$ cat src/rtl/riscv_if_parcel_queue_if.sv
// Signal bundle between the fetch/cache side, the parcel queue and decode.
// The pipeline drives through the master view; the queue uses the slave view.
interface riscv_if_parcel_queue_if #(
  parameter int XLEN        = 32,
  parameter int PARCEL_SIZE = 32
);
  logic                   flush;
  logic [XLEN-1:0]        if_parcel_pc;
  logic [PARCEL_SIZE-1:0] if_parcel;
  logic [1:0]             if_parcel_valid;
  logic                   if_parcel_misaligned;
  logic                   if_stall;
  logic                   id_stall;
  logic                   id_valid;
  logic [31:0]            id_instr;
  logic [XLEN-1:0]        id_pc;
  logic                   id_rvc;
  logic                   id_misaligned;

  modport master (
    output flush, if_parcel_pc, if_parcel, if_parcel_valid, if_parcel_misaligned, id_stall,
    input  if_stall, id_valid, id_instr, id_pc, id_rvc, id_misaligned
  );

  modport slave (
    input  flush, if_parcel_pc, if_parcel, if_parcel_valid, if_parcel_misaligned, id_stall,
    output if_stall, id_valid, id_instr, id_pc, id_rvc, id_misaligned
  );
endinterface

$ cat src/rtl/riscv_if_parcel_queue.sv
// Halfword instruction parcel queue: takes up to two halfwords per cycle from the
// cache and hands one reassembled RV32/RVC instruction per cycle to decode.
module riscv_if_parcel_queue #(
  parameter int XLEN        = 32,
  parameter int PARCEL_SIZE = 32,
  parameter int DEPTH       = 8
) (
  input  logic                   clk,
  input  logic                   rst,
  riscv_if_parcel_queue_if.slave bus
);
  localparam int          PW        = $clog2(DEPTH);
  localparam logic [31:0] NOP       = 32'h0000_0013;
  localparam logic [PW:0] DEPTH_CNT = (PW+1)'(DEPTH);
  localparam logic [PW:0] ONE       = (PW+1)'(1);
  localparam logic [PW:0] TWO       = (PW+1)'(2);

  logic [15:0]     mem_hw  [DEPTH];
  logic [XLEN-1:0] mem_pc  [DEPTH];
  logic            mem_err [DEPTH];

  logic [PW-1:0]   rd_ptr;
  logic [PW-1:0]   wr_ptr;
  logic [PW-1:0]   rd_ptr1;
  logic [PW-1:0]   wr_ptr1;
  logic [PW:0]     count;
  logic [PW:0]     push_num;
  logic [PW:0]     pop_num;

  logic [15:0]     wr_hw0;
  logic [15:0]     wr_hw1;
  logic [XLEN-1:0] wr_pc0;
  logic [XLEN-1:0] wr_pc1;

  logic [15:0]     head_hw;
  logic [15:0]     next_hw;
  logic [XLEN-1:0] head_pc;
  logic            head_err;
  logic            next_err;
  logic            head_is32;
  logic            need2;
  logic            avail;
  logic            if_stall_int;
  logic            id_valid_int;

  assign rd_ptr1 = rd_ptr + PW'(1);
  assign wr_ptr1 = wr_ptr + PW'(1);

  // Throttling off registered count keeps room for a full two-halfword push.
  assign if_stall_int = (DEPTH_CNT - count) < TWO;
  assign bus.if_stall = if_stall_int;

  always_comb begin
    push_num = '0;
    if (!if_stall_int) begin
      case (bus.if_parcel_valid)
        2'b01, 2'b10: push_num = ONE;
        2'b11:        push_num = TWO;
        default:      push_num = '0;
      endcase
    end
  end

  // A lone high half takes the parcel pc, since that is where fetch resumed.
  assign wr_hw0 = bus.if_parcel_valid[0] ? bus.if_parcel[15:0] : bus.if_parcel[PARCEL_SIZE-1 -: 16];
  assign wr_pc0 = bus.if_parcel_pc;
  assign wr_hw1 = bus.if_parcel[PARCEL_SIZE-1 -: 16];
  assign wr_pc1 = bus.if_parcel_pc + XLEN'(2);

  always_ff @(posedge clk) begin
    if (!bus.flush) begin
      if (push_num != '0) begin
        mem_hw[wr_ptr]  <= wr_hw0;
        mem_pc[wr_ptr]  <= wr_pc0;
        mem_err[wr_ptr] <= bus.if_parcel_misaligned;
      end
      if (push_num == TWO) begin
        mem_hw[wr_ptr1]  <= wr_hw1;
        mem_pc[wr_ptr1]  <= wr_pc1;
        mem_err[wr_ptr1] <= bus.if_parcel_misaligned;
      end
    end
  end

  assign head_hw  = mem_hw[rd_ptr];
  assign head_pc  = mem_pc[rd_ptr];
  assign head_err = mem_err[rd_ptr];
  assign next_hw  = mem_hw[rd_ptr1];
  assign next_err = mem_err[rd_ptr1];

  // A faulted head is emitted alone so decode can trap without waiting on more fetch.
  assign head_is32    = (head_hw[1:0] == 2'b11);
  assign need2        = head_is32 && !head_err;
  assign avail        = need2 ? (count >= TWO) : (count != '0);
  assign id_valid_int = avail && !bus.flush;

  always_comb begin
    pop_num = '0;
    if (id_valid_int && !bus.id_stall) begin
      pop_num = need2 ? TWO : ONE;
    end
  end

  always_comb begin
    bus.id_valid      = id_valid_int;
    bus.id_instr      = NOP;
    bus.id_pc         = '0;
    bus.id_rvc        = 1'b0;
    bus.id_misaligned = 1'b0;
    if (id_valid_int) begin
      bus.id_instr      = need2 ? {next_hw, head_hw} : {16'h0000, head_hw};
      bus.id_pc         = head_pc;
      bus.id_rvc        = !head_is32;
      bus.id_misaligned = head_err || (need2 && next_err);
    end
  end

  always_ff @(posedge clk or posedge rst) begin
    if (rst) begin
      rd_ptr <= '0;
      wr_ptr <= '0;
      count  <= '0;
    end else if (bus.flush) begin
      rd_ptr <= '0;
      wr_ptr <= '0;
      count  <= '0;
    end else begin
      rd_ptr <= rd_ptr + pop_num[PW-1:0];
      wr_ptr <= wr_ptr + push_num[PW-1:0];
      count  <= count + push_num - pop_num;
    end
  end
endmodule
$ cat src/flat_wrapper.sv
// flat-port wrapper written by rule: the top's interface ports become plain ports
module riscv_if_parcel_queue_flat 
#(
  parameter int XLEN        = 32,
  parameter int PARCEL_SIZE = 32,
  parameter int DEPTH       = 8
)
  (clk, rst, bus_flush, bus_if_parcel_pc, bus_if_parcel, bus_if_parcel_valid, bus_if_parcel_misaligned, bus_id_stall, bus_if_stall, bus_id_valid, bus_id_instr, bus_id_pc, bus_id_rvc, bus_id_misaligned);
  riscv_if_parcel_queue_if #(.XLEN(XLEN), .PARCEL_SIZE(PARCEL_SIZE)) bus_i ();
  input  logic clk;
  input  logic rst;
  input wire logic [$bits(bus_i.flush)-1:0] bus_flush;
  input wire logic [$bits(bus_i.if_parcel_pc)-1:0] bus_if_parcel_pc;
  input wire logic [$bits(bus_i.if_parcel)-1:0] bus_if_parcel;
  input wire logic [$bits(bus_i.if_parcel_valid)-1:0] bus_if_parcel_valid;
  input wire logic [$bits(bus_i.if_parcel_misaligned)-1:0] bus_if_parcel_misaligned;
  input wire logic [$bits(bus_i.id_stall)-1:0] bus_id_stall;
  output wire logic [$bits(bus_i.if_stall)-1:0] bus_if_stall;
  output wire logic [$bits(bus_i.id_valid)-1:0] bus_id_valid;
  output wire logic [$bits(bus_i.id_instr)-1:0] bus_id_instr;
  output wire logic [$bits(bus_i.id_pc)-1:0] bus_id_pc;
  output wire logic [$bits(bus_i.id_rvc)-1:0] bus_id_rvc;
  output wire logic [$bits(bus_i.id_misaligned)-1:0] bus_id_misaligned;
  assign bus_i.flush = bus_flush;
  assign bus_i.if_parcel_pc = bus_if_parcel_pc;
  assign bus_i.if_parcel = bus_if_parcel;
  assign bus_i.if_parcel_valid = bus_if_parcel_valid;
  assign bus_i.if_parcel_misaligned = bus_if_parcel_misaligned;
  assign bus_i.id_stall = bus_id_stall;
  assign bus_if_stall = bus_i.if_stall;
  assign bus_id_valid = bus_i.id_valid;
  assign bus_id_instr = bus_i.id_instr;
  assign bus_id_pc = bus_i.id_pc;
  assign bus_id_rvc = bus_i.id_rvc;
  assign bus_id_misaligned = bus_i.id_misaligned;
  riscv_if_parcel_queue #(.XLEN(XLEN), .PARCEL_SIZE(PARCEL_SIZE), .DEPTH(DEPTH)) u_core (.clk(clk), .rst(rst), .bus(bus_i));
endmodule
$ cat config.mk
export PLATFORM = ihp-sg13g2
export DESIGN_NAME = riscv_if_parcel_queue_flat
export DESIGN_NICKNAME = d
export VERILOG_FILES = /design/src/rtl/riscv_if_parcel_queue_if.sv /design/src/rtl/riscv_if_parcel_queue.sv /design/src/flat_wrapper.sv
export SDC_FILE = /design/constraint.sdc
export NUM_CORES = 1
export LEC_CHECK = 0
export BUFFER_PORTS_ARGS = -buffer_cell sg13g2_buf_2
export CAP_MARGIN = 25
export CORE_MARGIN = 20
export CORE_UTILIZATION = 60
export DETAILED_ROUTE_END_ITERATION = 10
export MAX_ROUTING_LAYER = Metal4
export PLACE_DENSITY_LB_ADDON = 0.08
export SYNTH_ARGS = -nofsm -noshare
export SYNTH_HDL_FRONTEND = slang
export SYNTH_SLANG_ARGS = --single-unit
$ cat constraint.sdc
create_clock -name clk -period 5.85 [get_ports clk]
set_input_delay 1.755 -clock clk [delete_from_list [all_inputs] [get_ports clk]]
set_output_delay 1.755 -clock clk [all_outputs]
set_load 0.01 [all_outputs]
# --- Word-level counts from Yosys, hierarchy flattened ---
# Memory sizes are Yosys's and may differ from the RTL's.
# Cells that the tools add are included.
op_classes:
  add_sub_neg: 8
  n_mul: 0
  div_mod_pow: 0
  n_lt_le_gt_ge: 2
  n_eq_ne: 5
  shifts: 0
  mux: 20
  n_bitwise: 0
  n_reduce_logical: 12
ops:
  columns: ["op", "count"]
  rows:
  - ["2-to-1 mux 32 bit", 3]
  - ["adder 32 x 2 -> 32 bit, second input constant", 1]
  - ["2-to-1 mux 16 bit", 1]
  - ["2-to-1 mux 4 bit", 3]
  - ["2-to-1 mux 1 bit", 9]
  - ["nonzero test 4 bit", 2]
  - ["adder 3 x 1 -> 3 bit, second input constant", 2]
  - ["adder 3 bit", 2]
  - ["== test 2 bit, second input constant", 3]
  - ["2-to-1 mux 3 bit", 2]
  - ["adder 4 bit", 1]
  - ["== test 4 x 2 -> 1 bit, second input constant", 1]
  - [">= comparator 4 x 2 -> 1 bit, second input constant", 1]
  - ["logical AND 1 bit", 4]
  - ["logical NOT 1 bit", 4]
  - ["< comparator 4 x 2 -> 1 bit, second input constant", 1]
  - ["case mux 2 bit (2 select lines)", 1]
  - ["subtractor 4 bit", 1]
  - ["subtractor 4 bit, first input constant", 1]
  - ["== test 2 x 1 -> 1 bit, second input constant", 1]
  - ["2-to-1 mux 2 bit", 1]
  - ["OR reduction 2 bit", 1]
  - ["logical OR 1 bit", 1]
word_totals:
  regBits: 10
  latchBits: 0
  ramBits: 392
  mem_bits_ro: 0
  output_inout_bits: 68
  wordCells: 53
  memories: 3
memory_table:
  columns: ["name", "depth", "word_bits", "rd", "rd_clocked_by_memory_dff", "wr", "line", "rtl"]
  rows:
  - ["u_core.mem_pc", 8, 32, 1, 0, 2, "riscv_if_parcel_queue.sv:19", "logic [XLEN-1:0] mem_pc [DEPTH];"]
  - ["u_core.mem_hw", 8, 16, 2, 0, 2, "riscv_if_parcel_queue.sv:18", "logic [15:0] mem_hw [DEPTH];"]
  - ["u_core.mem_err", 8, 1, 2, 0, 2, "riscv_if_parcel_queue.sv:20", "logic mem_err [DEPTH];"]

# --- Depth between registers and ports, before layout ---
# Gate-level depths: netlist of the first run.
# An unclocked memory read counts as a cell.
depth:
  depth_word: 9
  depth_mapped: 15
  ltp_nobuf: 8

# --- Least setup slack after synthesis of the first run ---
# OpenSTA, ideal clock, no wires.
synth_timing:
  path_kind: "input port to output port"
  from: "input bus_flush"
  to: "output bus_id_instr[5]"
  arrival_ns: 2.356
  required_ns: 4.095
  slack_ns: 1.739
  cell_stages: 6
  cell_sequence: "buf_1 -> or2_1 -> buf_2 -> buf_4 -> buf_2 -> a21oi_1"
synth_between:
  elab_chain_cells: 3
synth_rtl:
  columns: ["element", "line", "rtl"]
  rows:
  - ["from (decl)", "flat_wrapper.sv:12", "input wire logic [$bits(bus_i.flush)-1:0] bus_flush;"]
  - ["logical NOT 1 bit", null, null]
  - ["logical AND 1 bit", "riscv_if_parcel_queue.sv:95", "assign id_valid_int = avail && !bus.flush;"]
  - ["2-to-1 mux 32 bit", "riscv_if_parcel_queue.sv:110", "if (id_valid_int) begin"]
  - ["to (decl)", "flat_wrapper.sv:20", "output wire logic [$bits(bus_i.id_instr)-1:0] bus_id_instr;"]
# No other way between the ends.

# --- Worst setup path in the final report of the first run ---
layout_timing:
  from: "register u_core.rd_ptr[1]"
  to: "output bus_id_pc[18]"
layout_between:
  elab_chain_cells: 6
  elab_cells_between_ends: 9
  cone_classes: "1 x eq/ne; 2 x mux; 3 x reduce/logical; 3 x memory"
layout_rtl:
  columns: ["element", "line", "rtl"]
  rows:
  - ["from (decl)", "riscv_if_parcel_queue.sv:22", "logic [PW-1:0] rd_ptr;"]
  - ["from (signal assigned)", "riscv_if_parcel_queue.sv:128", "rd_ptr <= rd_ptr + pop_num[PW-1:0];"]
  - ["memory read (8 x 16 bit) or memory read (8 x 1 bit) (tied branches)", null, null]
  - ["== test 2 bit or logical NOT 1 bit (tied branches)", "riscv_if_parcel_queue.sv:92, riscv_if_parcel_queue.sv:93", null]
  - ["logical AND 1 bit", "riscv_if_parcel_queue.sv:93", "assign need2 = head_is32 && !head_err;"]
  - ["2-to-1 mux 1 bit", "riscv_if_parcel_queue.sv:94", "assign avail = need2 ? (count >= TWO) : (count != '0);"]
  - ["logical AND 1 bit", "riscv_if_parcel_queue.sv:95", null]
  - ["2-to-1 mux 32 bit (*)", "riscv_if_parcel_queue.sv:110", null]
  - ["to (decl)", "flat_wrapper.sv:21", "output wire logic [$bits(bus_i.id_pc)-1:0] bus_id_pc;"]
# Every way passes the cells marked *; elsewhere a longest branch is shown, timed or not.

==> results of run 1 <==
[layer usage]
| metal | vias to the layer above | share of wire | wire [µm] |
|---|---|---|---|
| Metal3 | 1214 | 0.46 | 51700 |
| Metal2 | 10747 | 0.47 | 53300 |
| Metal5 | - | 0 | 0 |
| Metal1 | 10576 | - | - |
| Metal4 | 0 | 0.073 | 8250 |
[where the power goes]
group	internal, mW	switching (mW)	total, mW
Sequential	5.30	0.464	5.76
Combinational	1.26	1.38	2.64
Clock	1.52	0.848	2.37
Total	8.07	2.69	10.8
[kinds of logic (layout without fill, tap and decap cells)]
family | count (synthesis) | after routing
AND/OR/NAND/NOR | 875 | 875
AO/OA/AOI/OAI | 821 | 821
buffers and inverters | 409 | 587
flip-flops | 402 | 402
multiplexers | 147 | 147
XOR/XNOR | 19 | 19
other | 1 | 392
[cells in the mapped netlist (4+ instances only)]
cell type	count
nand2_1	608
dfrbpq_1	402
a22oi_1	347
o21ai_1	276
buf_1	220
a21oi_1	176
buf_2	104
mux4_1	104
nor2_1	94
and2_1	51
inv_1	45
mux2_1	43
buf_4	33
nand2b_1	24
or2_1	21
nor2b_1	18
nand3_1	15
a221oi_1	14
xnor2_1	14
nor3_1	13
a21o_1	8
nand4_1	7
buf_8	5
xor2_1	5
and4_1	4
or3_1	4
[state kept, by name (all words and copies together) (netlist names)]
signal / cells
u_core.mem_hw: 128
u_core.mem_pc: 256
u_core.count: 4
u_core.mem_err: 8
u_core.rd_ptr: 3
u_core.wr_ptr: 3
[stage by stage]
| step | instance area (µm²) | total power, mW | hold WS, ns |
|---|---|---|---|
| CTS | 49300 | 10.7 | 0.286 |
| detailed placement | 46500 | 8.36 | 0.278 |
| global placement | 46500 | 8.25 | 0.274 |
| finish | 49300 | 10.8 | 0.285 |
| floorplan | 46000 | 7.55 | 0.265 |
| global route | 49300 | 11.1 | 0.299 |
[area by class of cell]
type,instances,share of cell area
Timing Repair Buffer,475,0.0751
Tie cell,392,0.0577
Multi-Input combinational cell,1862,0.406
Clock buffer,66,0.0568
Sequential cell,402,0.400
Inverter,46,0.00512
[critical path: cells and delay by family (launching register included)]
kind | cells | cell delay, ns
buffers and inverters | 6 | 1.27
AND/OR/NAND/NOR | 2 | 0.61
flip-flops | 1 | 0.25
multiplexers | 1 | 0.23
AO/OA/AOI/OAI | 3 | 0.39
[worst paths after layout]
path                       cells after the start                  from                    to  slack (ns)
setup reg to reg                              10       u_core.count[2]  u_core.mem_pc[5][17]        2.81
max in group asynchronous                      3                   rst      u_core.wr_ptr[0]        3.85
hold / removal                                 2  u_core.mem_hw[7][13]  u_core.mem_hw[7][13]        0.29
hold reg to reg                                2  u_core.mem_hw[7][13]  u_core.mem_hw[7][13]        0.29
min in group asynchronous                      2                   rst       u_core.count[3]        1.64
setup / recovery                              12      u_core.rd_ptr[1]         bus_id_pc[18]        0.99
==> impl_results.md, run 1 <==
- VDD IR max: ~6500 µV
- Clk buf depth: 3
- Final hold viol count: 0
- Root Buffer: buf_8
- GR Util Metal3: 0.247
- Die Span X: slightly above 300 µm
- Vias per cell: between 6 and 7
- Share of cells above drive strength 1: 0.0654
- Post-Syn Area: approximately 0.043 mm²
- Yosys cell types: 37
- Worst-Skew Late Latency: 0.36 ns
- Crit path DAT: 3.11 ns
- Class of the worst hold path: reg -> reg
- RSZ-0062 raised after global routing: false
- Layout area overhead: 14.3%
- DRC: 0
- Syn. warnings: 1
- Final worst setup slack: about 0.99 ns
- Sequential area share after synthesis: 0.457
- Initial antenna violation count: 0
- Worst-path fanout max: 8
- Post-DP HPWL: 84200 µm
- Startpoint Class: flip-flop
- Vias in the first global route: 22142
- Vias: 22537
- Placer Congestion: ~0.61
- Sequential Area: slightly below 0.02 mm²
- Dominant cell type by area after synthesis: dfrbpq_1
- Post CTS Setup Buffer Count: 0
- H-tree lvl count: 3
- CTS tree: done
- Final Core Density: 0.695
- Max-Cap Viols: 0
- FF+latch count, synth: ~400
- Lkg Pwr: roughly 1600 nW
- Pins over their fanout limit: 0
- Row count: 70
- Final setup fails: 0
- Largest net degree at the start of global routing: 9
- Slowest Stage Delay on Critical Path: ~0.35 ns
- Drt pass-1 iters: 5
- Multi-input gate area: around 0.020 mm²
- Initial core utilization: 0.608
- Critical path class: reg -> out
- Worst-path cell chain: buf_1 > buf_1 > inv_2 > mux4_1 > a21oi_1 > or3_1 > a21oi_1 > or2_1 > buf_2 > buf_1 > a21oi_1 > buf_2
- GR Util Metal2: 0.369
- Setup TNS: 0 ns
- Inserted Diodes: 0
- Ports: around 140
- Overall Global Routing Usage: 0.210
- Core area: ~0.071 mm²
- CP Capture Type: primary output
- GRT Metal4 Usage: 0.00636
- Pre-CTS WS: around 1.2 ns
- IO buf count: roughly 140
- Die area: 0.0949 mm²
- Top cell type's share of synthesized area: 0.457
- Simple-gate share of the synthesized area: 0.157
- Clock transition at the registers of the reported paths: 0.03 ns
- Iteration-0 DRC Markers: about 1800
- Fin crit period: approximately 4.9 ns
- Nets: between 3000 and 4000
- Relative max-transition margin: 0.695
- Power density cells: around 220 mW/mm²
- Post-synthesis compound-gate area fraction: 0.190
- Fmax achieved: just over 0.2 GHz
- GRT overflow: 0
- Main combinational cell family by area after synthesis: compound AO/OA/AOI/OAI gates
- Slowest CP cell: or2_1
- Clk_skew: around 0.0083 ns
- Fin cells: 3243
- Synth top area cells: dfrbpq_1, nand2_1, mux4_1, a22oi_1, o21ai_1
- CP Data Required Time: between 4 and 5 ns
- Die height: roughly 310 µm
- Clock sinks: 402
- Ys flop type: dfrbpq_1
- Synthesized area per cell: between 15 and 20 µm²
- Final Slew Violations: 0
- Mux share of post-synthesis cell area: 0.110
- Commonest non-fill, non-tap cells in the layout: nand2_1, dfrbpq_1, tiehi
- First-pass GRT wire length: around 170000 µm
- CTS buffer count: 60
- Commonest non-fill, non-tap cell in the layout: nand2_1
- Final period util: 0.831
- WL final: 113000 µm
- Slew @ Worst Pin: around 0.77 ns
- Antenna-violating nets left: 0
- Placed Cells: 3177
- DR WL/cell: ~35 µm
- Resized cells post-CTS: 0
- Most Used Layer, Global Route: Metal2
- Hold buffers post-CTS: 0
- Post-synthesis xor/xnor area fraction: 0.00640
- Tap Cells: 0
- Outcome: complete, no violations
- Fillers: roughly 3400
- Mapped Cells: approximately 2700
Note: power is estimated with default switching activity, not from simulation.
==> run 2: changes to the inputs <==
--- a/config.mk
+++ b/config.mk
@@ -5,10 +5,11 @@
 export SDC_FILE = /design/constraint.sdc
 export NUM_CORES = 1
 export LEC_CHECK = 0
+export ABC_AREA = 1
 export BUFFER_PORTS_ARGS = -buffer_cell sg13g2_buf_2
 export CAP_MARGIN = 25
 export CORE_MARGIN = 20
-export CORE_UTILIZATION = 60
+export CORE_UTILIZATION = 55
 export DETAILED_ROUTE_END_ITERATION = 10
 export MAX_ROUTING_LAYER = Metal4
 export PLACE_DENSITY_LB_ADDON = 0.08
==> constraint.sdc (replaced) <==
create_clock -name clk -period 4.1 [get_ports clk]
set_input_delay 1.23 -clock clk [delete_from_list [all_inputs] [get_ports clk]]
set_output_delay 1.23 -clock clk [all_outputs]
set_load 0.01 [all_outputs]
==> run 2 against run 1 <==
Non-clock buffer count is 3 higher. Final cell count is 2.5% lower. Global-route usage is 0.13 points lower. Largest power group unchanged.
==> impl_results.md, run 2 <==
- Vias per cell: 6.96 (+0.19%)
- Die Span X: 306 µm (-0.81%)
- Clock transition at the registers of the reported paths: 0.03 ns (about the same)
- Hold buffers post-CTS: 0 (unchanged)
- Slew @ Worst Pin: 0.631 ns (-0.134 ns)
- DR WL/cell: 35.3 µm (+0.94%)
- Fmax achieved: around 0.26 GHz
- Synthesized area per cell: 15.3 µm² (-5.0%)
- Overall Global Routing Usage: 0.209 (-0.00131)
- Post-DP HPWL: 82700 µm (-1.7%)
- Max-Cap Viols: 0 (unchanged)
- CP Capture Type: flip-flop
- Final period util: 0.929
- H-tree lvl count: 3 (unchanged)
- Clk buf depth: 3 (unchanged)
- Resized cells post-CTS: 0 (unchanged)
- Core area: 0.0691 mm² (-2.5%)
- Die height: 306 µm (-0.81%)
- Pins over their fanout limit: 0 (unchanged)
- Share of cells above drive strength 1: 0.0712 (+0.00579)
- Sequential power share: 0.556 (+0.021)
- Post CTS Setup Buffer Count: 0 (unchanged)
- Combinational share of power: 0.226 (-0.019)
- RSZ-0062 raised after global routing: false
- Nets: 3229 (-2.4%)
- Ys flop type: dfrbpq_1
- Largest net degree at the start of global routing: 9 (unchanged)
- Drt pass-1 iters: 5 (unchanged)
- Initial antenna violation count: 0 (unchanged)
- IO buf count: 138 (unchanged)
- Fillers: 3549 (+5.8%)
- Antenna-violating nets left: 0 (unchanged)
- Top cell type's share of synthesized area: 0.508 (+0.0511)
- Die area: 0.0934 mm² (-1.6%)
- Largest registers: u_core.mem_pc x256, u_core.mem_hw x128, u_core.mem_err x8
- Final Slew Violations: 0 (unchanged)
- Placer Congestion: 0.669 (+9.7%)
- Count leader, synth: a22oi_1
- Power density cells: 337 mW/mm² (+54%)
- Post-Syn Area: 0.0388 mm² (-10%)
- Clk pwr share: 0.219 (about the same)
- Switching Share: 0.262 (+0.0120)
- Row count: 69 (-1.4%)
- Crit path DAT: 4.03 ns (+0.92 ns)
- Critical path class: in -> reg
- Synth top cells by count: a22oi_1, dfrbpq_1, o21ai_1, buf_1, nand2_1
- CP Data Required Time: 4.33 ns (+0.24 ns)
- Ports: 139 (unchanged)
- Dominant cell type by area after synthesis: dfrbpq_1
- Lkg Pwr: 1700 nW (+3.9%)
- Sequential area share after synthesis: 0.508 (+0.0511)
- Iteration-0 DRC Markers: 1810 (unchanged)
- Syn. warnings: 1 (unchanged)
- Clk_skew: 0.0132 ns (+0.00486 ns)
- Vias: 22016 (-2.3%)
- Outcome: complete, no violations
- Commonest non-fill, non-tap cells in the layout: a22oi_1, dfrbpq_1, tiehi
- Fin crit period: around 3.8 ns
- WL final: 111000 µm (-1.6%)
- Final hold viol count: 0 (unchanged)
- CTS buffer count: 60 (unchanged)
- Clock sinks: 402 (unchanged)
- Reg with most FFs: u_core.mem_pc
- Synth top area cells: dfrbpq_1, a22oi_1, o21ai_1, buf_1, nand2_1
- DRC: 0 (unchanged)
- Total power: 15.4 mW (+43%)
- Mapped Cells: 2531 (-5.3%)
- Vias in the first global route: 21465 (-3.1%)
- Internal: 11.4 mW (+41%)
- GRT overflow: 0 (unchanged)
- Commonest non-fill, non-tap cell in the layout: a22oi_1
- Class of the worst hold path: reg -> reg
- Inserted Diodes: 0 (unchanged)
- Root Buffer: buf_8
- Switching component of the power: 4.04 mW (+50%)
- Worst-Skew Late Latency: 0.36 ns (about the same)
- Max reg flops: 256 (unchanged)
- Initial core utilization: 0.561 (-0.0471)
- Relative max-transition margin: 0.748 (+0.0536)
- Worst-path fanout max: 8 (unchanged)
- Startpoint Class: input port
- Yosys cell types: 31 (-16%)
- FF+latch count, synth: 402 (unchanged)
- Final setup fails: 0 (unchanged)
- CTS tree: done
- Setup TNS: 0 ns (unchanged)
- VDD IR max: 13100 µV (+100%)
- Tap Cells: 0 (unchanged)
- First-pass GRT wire length: 164000 µm (-2.4%)
- Layout area overhead: 18.0%
-- run 2: cell count changes in the layout (fill, tap and decap cells not counted), sizes merged, moves of 12 or more --
cell	before	now
nand2	608	243
a22oi	347	551
inv	46	198
mux4	104	0
nor2	95	148
a21oi	176	124
nand3	15	66
and2	51	8
o21ai	276	319
mux2	43	16
or2	21	2
nor2b	18	6
-- run 2: critical path, cell delays in order --
cell     delay (ns)
buf_2          0.12
nand2_2        0.09
nor3_2         0.10
nand4_1        0.20
nor3_2         0.18
nand4_1        0.25
nor3_2         0.16
nand4_1        0.31
nor3_2         0.23
nand4_1        0.38
nor3_2         0.22
nand3_1        0.37
nand3_1        0.11
nand2_1        0.07
-- run 2: layer usage --
layer / global-route usage / up-vias / routed length (µm)
Metal4: 0.0118 / 0 / 9000
Metal3: 0.247 / 1296 / 50700
Metal5: - / - / 0
Metal2: 0.359 / 10509 / 51800
Metal1: - / 10211 / -
-- run 2: cell families (layout without fill, tap and decap cells) --
kind of cell / Yosys count / after routing / share of synthesized area
AO/OA/AOI/OAI: 1036 / 1036 / 0.273
XOR/XNOR: 25 / 25 / 0.00936
buffers and inverters: 502 / 742 / 0.0898
flip-flops: 402 / 402 / 0.508
multiplexers: 16 / 16 / 0.00749
other: 1 / 392 / 0.000187
AND/OR/NAND/NOR: 549 / 549 / 0.113
-- run 2: metrics by stage --
| step | cell area (µm²) | hold WS [ns] | util | cells | worst slack (ns) |
|---|---|---|---|---|---|
| after floorplan | 41600 | 0.277 | - | 2922 | 0.699 |
| after global placement | 43000 | 0.287 | 0.622 | 3096 | 0.0178 |
| after detailed placement | 43000 | 0.296 | 0.622 | 3096 | -0.0242 |
| after CTS | 45800 | 0.304 | 0.663 | 3162 | 0.321 |
| after global routing | 45800 | 0.315 | 0.663 | 3162 | 0.0742 |
| final | 45800 | 0.304 | 0.663 | 3162 | 0.292 |
-- run 2: power groups by stage --
stage               Clock [mW]  Combinational (mW)  Sequential, mW
floorplan                    0                2.35            8.32
global placement             0                3.27            8.52
detailed placement           0                3.38            8.57
CTS                       3.36                3.41            8.54
global route              3.48                3.84            8.67
finish                    3.37                3.48            8.57
-- run 2: final cells by class --
cell class	count	area, µm²	share of cell area
clock buffers	66	2800	0.0611
inverters	198	1080	0.0236
flip-flops and latches	402	19700	0.430
multi-input cells	1626	15600	0.341
tie cells	392	2840	0.0621
repair buffers	478	3750	0.0820
-- run 2: path summary, 6_finish.rpt --
check | to | depth (start not counted) | slack (ns) | start
worst min register to register | u_core.mem_err[2] | 2 | 0.30 | u_core.mem_err[2]
worst max register to register | u_core.count[3] | 17 | 1.38 | u_core.rd_ptr[1]
worst max-delay path | u_core.mem_pc[4][31] | 14 | 0.29 | bus_if_parcel_pc[2]
worst min-delay path | u_core.mem_err[2] | 2 | 0.30 | u_core.mem_err[2]
max in group asynchronous | u_core.wr_ptr[2] | 3 | 2.66 | rst
min in group asynchronous | u_core.count[3] | 2 | 1.11 | rst
==> run 3: changes to the inputs <==
--- a/config.mk
+++ b/config.mk
@@ -12,7 +12,7 @@
 export CORE_UTILIZATION = 55
 export DETAILED_ROUTE_END_ITERATION = 10
 export MAX_ROUTING_LAYER = Metal4
-export PLACE_DENSITY_LB_ADDON = 0.08
+export PLACE_DENSITY = 0.84
 export SYNTH_ARGS = -nofsm -noshare
 export SYNTH_HDL_FRONTEND = slang
 export SYNTH_SLANG_ARGS = --single-unit
==> run 3 against run 2 <==
Worst setup slack got worse by 0.011 ns. Die area did not move. Sequential share of layout area rose by 0.11 points. Wire length fell by 3.2%. Total power rose by 0.14%. Critical endpoint is now u_core.mem_pc[5][31]. Clock skew barely moved. Maximum frequency fell by 0.30%. Non-clock buffer count fell by 14. Highest routed layer unchanged. Register-to-register slack got worse by 0.07 ns. Critical path depth did not move.
==> impl_results.md, run 3 (synthesis results as in run 2) <==
- Outcome: complete, no violations
- Reg2reg start: u_core.count[0]
- Most Used Layer, Global Route: Metal2
- Reg2Reg Setup Slack: 1.31 ns (-0.07 ns)
- VDD IR max: 6800 µV (-48%)
- Final setup fails: 0 (unchanged)
- Post-DP HPWL: 79400 µm (-4.0%)
- Layout area overhead: 17.7%
- Initial antenna violation count: 0 (unchanged)
- Sequential Area: 0.0197 mm² (unchanged)
- Die Span X: 306 µm (unchanged)
- CTS buffer count: 60 (unchanged)
- Nets: 3215 (-0.43%)
- Antenna-violating nets left: 0 (unchanged)
- IO buf count: 138 (unchanged)
- Worst-path cell chain: buf_2 > nand2_2 > nor3_2 > nand4_1 > nor3_2 > nand4_1 > nor3_2 > nand4_1 > nor3_2 > nand4_1 > nor3_2 > nand3_1 > nand3_1 > nand2_1
- Commonest non-fill, non-tap cell in the layout: a22oi_1
- Inserted Diodes: 0 (unchanged)
- Switching component of the power: 4.08 mW (+0.86%)
- Clk pwr share: 0.217 (-0.002)
- Final Slew Violations: 0 (unchanged)
- GRT Metal4 Usage: 0.0217 (+0.00991)
- Placer Congestion: 0.651 (-2.7%)
- Pins over their fanout limit: 0 (unchanged)
- Switching Share: 0.264 (+0.00190)
- Worst-Skew Late Latency: 0.35 ns (about the same)
- Fillers: 3329 (-6.2%)
- Hold endpoint: u_core.mem_pc[4][6]
- R2R depth: 11 (-6)
- Multi-input gate area: 0.0156 mm² (unchanged)
- CTS tree: done
- Relative max-transition margin: 0.775 (+0.0266)
- Hold buffers post-CTS: 0 (unchanged)
- Clk_skew: 0.0127 ns (-0.000447 ns)
- Fmax achieved: 0.262 GHz (-0.30%)
- Row count: 69 (unchanged)
- Clock transition at the registers of the reported paths: 0.03 ns (about the same)
- Power density cells: 338 mW/mm² (+0.39%)
- Tap Cells: 0 (unchanged)
- GR Util Metal2: 0.352 (-0.00667)
- Max reg flops: 256 (unchanged)
- Clock sinks: 402 (unchanged)
- Reg with most FFs: u_core.mem_pc
- Vias per cell: 7.24 (+4.0%)
- H-tree lvl count: 3 (unchanged)
- Crit path DAT: 4.04 ns (about the same)
- Share of cells above drive strength 1: 0.0708 (-0.000319)
- Resized cells post-CTS: 0 (unchanged)
- WL final: 108000 µm (-3.2%)
- Worst-path fanout max: 8 (unchanged)
- Ports: 139 (unchanged)
- Initial core utilization: 0.561 (unchanged)
- Die height: 306 µm (unchanged)
- Combinational share of power: 0.226 (about the same)
- CP Capture Type: flip-flop
- Vias: 22801 (+3.6%)
- WP buf/inv: 1 (unchanged)
- Lkg Pwr: 1750 nW (+3.0%)
- GRT overflow: 0 (unchanged)
- Core area: 0.0691 mm² (unchanged)
- Crit-path leading delay family: simple AND/OR/NAND/NOR gates
- Largest net degree at the start of global routing: 9 (unchanged)
- CP Data Required Time: 4.32 ns (about the same)
- Class of the worst hold path: reg -> reg
- DRC: 0 (unchanged)
- RSZ-0062 raised after global routing: false
- Slew @ Worst Pin: 0.565 ns (-0.0668 ns)
- Slowest CP cell: nand4_1
- Sequential power share: 0.558 (+0.002)
- Min-delay src: u_core.mem_pc[4][6]
- Slowest Stage Delay on Critical Path: 0.35 ns (-0.03 ns)
- FF-to-FF End: u_core.mem_pc[0][19]
- Fin crit period: 3.82 ns (+0.0114 ns)
- Largest registers: u_core.mem_pc x256, u_core.mem_hw x128, u_core.mem_err x8
- Setup TNS: 0 ns (unchanged)
- Max-Cap Viols: 0 (unchanged)
- Startpoint Class: input port
- CP most frequent cell: nor3_2
- Root Buffer: buf_8
- Iteration-0 DRC Markers: 2489 (+38%)
- Internal: 11.4 mW (-0.12%)
- Post CTS Setup Buffer Count: 0 (unchanged)
- Min-Delay Path Depth: 2 (unchanged)
- Final hold viol count: 0 (unchanged)
- DR WL/cell: 34.3 µm (-2.8%)
- Die area: 0.0934 mm² (unchanged)
- Commonest non-fill, non-tap cells in the layout: a22oi_1, dfrbpq_1, tiehi
- GR Util Metal3: 0.224 (-0.0226)
- Critical path class: in -> reg
- First-pass GRT wire length: 160000 µm (-2.6%)
- Drt pass-1 iters: 5 (unchanged)
- Vias in the first global route: 21232 (-1.1%)
- Overall Global Routing Usage: 0.201 (-0.00778)
- Clk buf depth: 3 (unchanged)
- Total power: 15.5 mW (+0.14%)
- Final period util: 0.932 (+0.00279)
run 3: cell count changes in the layout (fill, tap and decap cells not counted):
cell   delta
buf_4     -2
buf_1    -12
run 3: routing by layer:
| metal | vias to the layer above | routed length, µm |
|---|---|---|
| Metal1 | 10183 | - |
| Metal2 | 10585 | 47000 |
| Metal4 | 0 | 13600 |
| Metal3 | 2033 | 47200 |
| Metal5 | - | 0 |
run 3: how the worst max path moves through the flow:
| stage | from | end | slack [ns] | cells past startpoint |
|---|---|---|---|---|
| after floorplan | bus_flush | bus_id_instr[10] | 0.70 | 8 |
| after global placement | bus_if_parcel_pc[1] | u_core.mem_pc[4][31] | 0.21 | 14 |
| after detailed placement | bus_if_parcel_pc[1] | u_core.mem_pc[5][31] | -0.01 | 14 |
| after CTS | u_core.rd_ptr[1] | bus_id_pc[25] | 0.31 | 13 |
| after global routing | u_core.rd_ptr[1] | bus_id_pc[25] | 0.06 | 13 |
| final | bus_if_parcel_pc[1] | u_core.mem_pc[5][31] | 0.28 | 14 |
run 3: tightest hold or removal path, stage by stage, from the launching register on:
cell      delay [ns]
dfrbpq_1        0.18
inv_1           0.03
o21ai_1         0.06
run 3: final cells by class:
class	instances	area share
timing repair buffer	464	0.0797
tie	392	0.0623
inverter	198	0.0237
sequential	402	0.431
clock buffer	66	0.0613
multi-input combinational	1626	0.342
run 3: power by group through the flow:
stage          sequential (mW)  clock, mW  combinational [mW]
2_1_floorplan             8.32          0                2.35
3_3_place_gp              8.53          0                3.20
3_5_place_dp              8.61          0                3.36
4_1_cts                   8.58       3.32                3.40
5_1_grt                   8.72       3.46                3.82
6_report                  8.62       3.35                3.48
run 3: per-stage QoR:
step / std cells / utilization / hold WS (ns) / setup slack, ns / area, µm²
4_1_cts: 3148 / 0.661 / 0.305 / 0.308 / 45700
3_3_place_gp: 3082 / 0.620 / 0.291 / 0.207 / 42900
6_report: 3148 / 0.661 / 0.308 / 0.281 / 45700
2_1_floorplan: 2922 / - / 0.277 / 0.699 / 41600
5_1_grt: 3148 / 0.661 / 0.317 / 0.0627 / 45700
3_5_place_dp: 3082 / 0.620 / 0.296 / -0.0118 / 42900
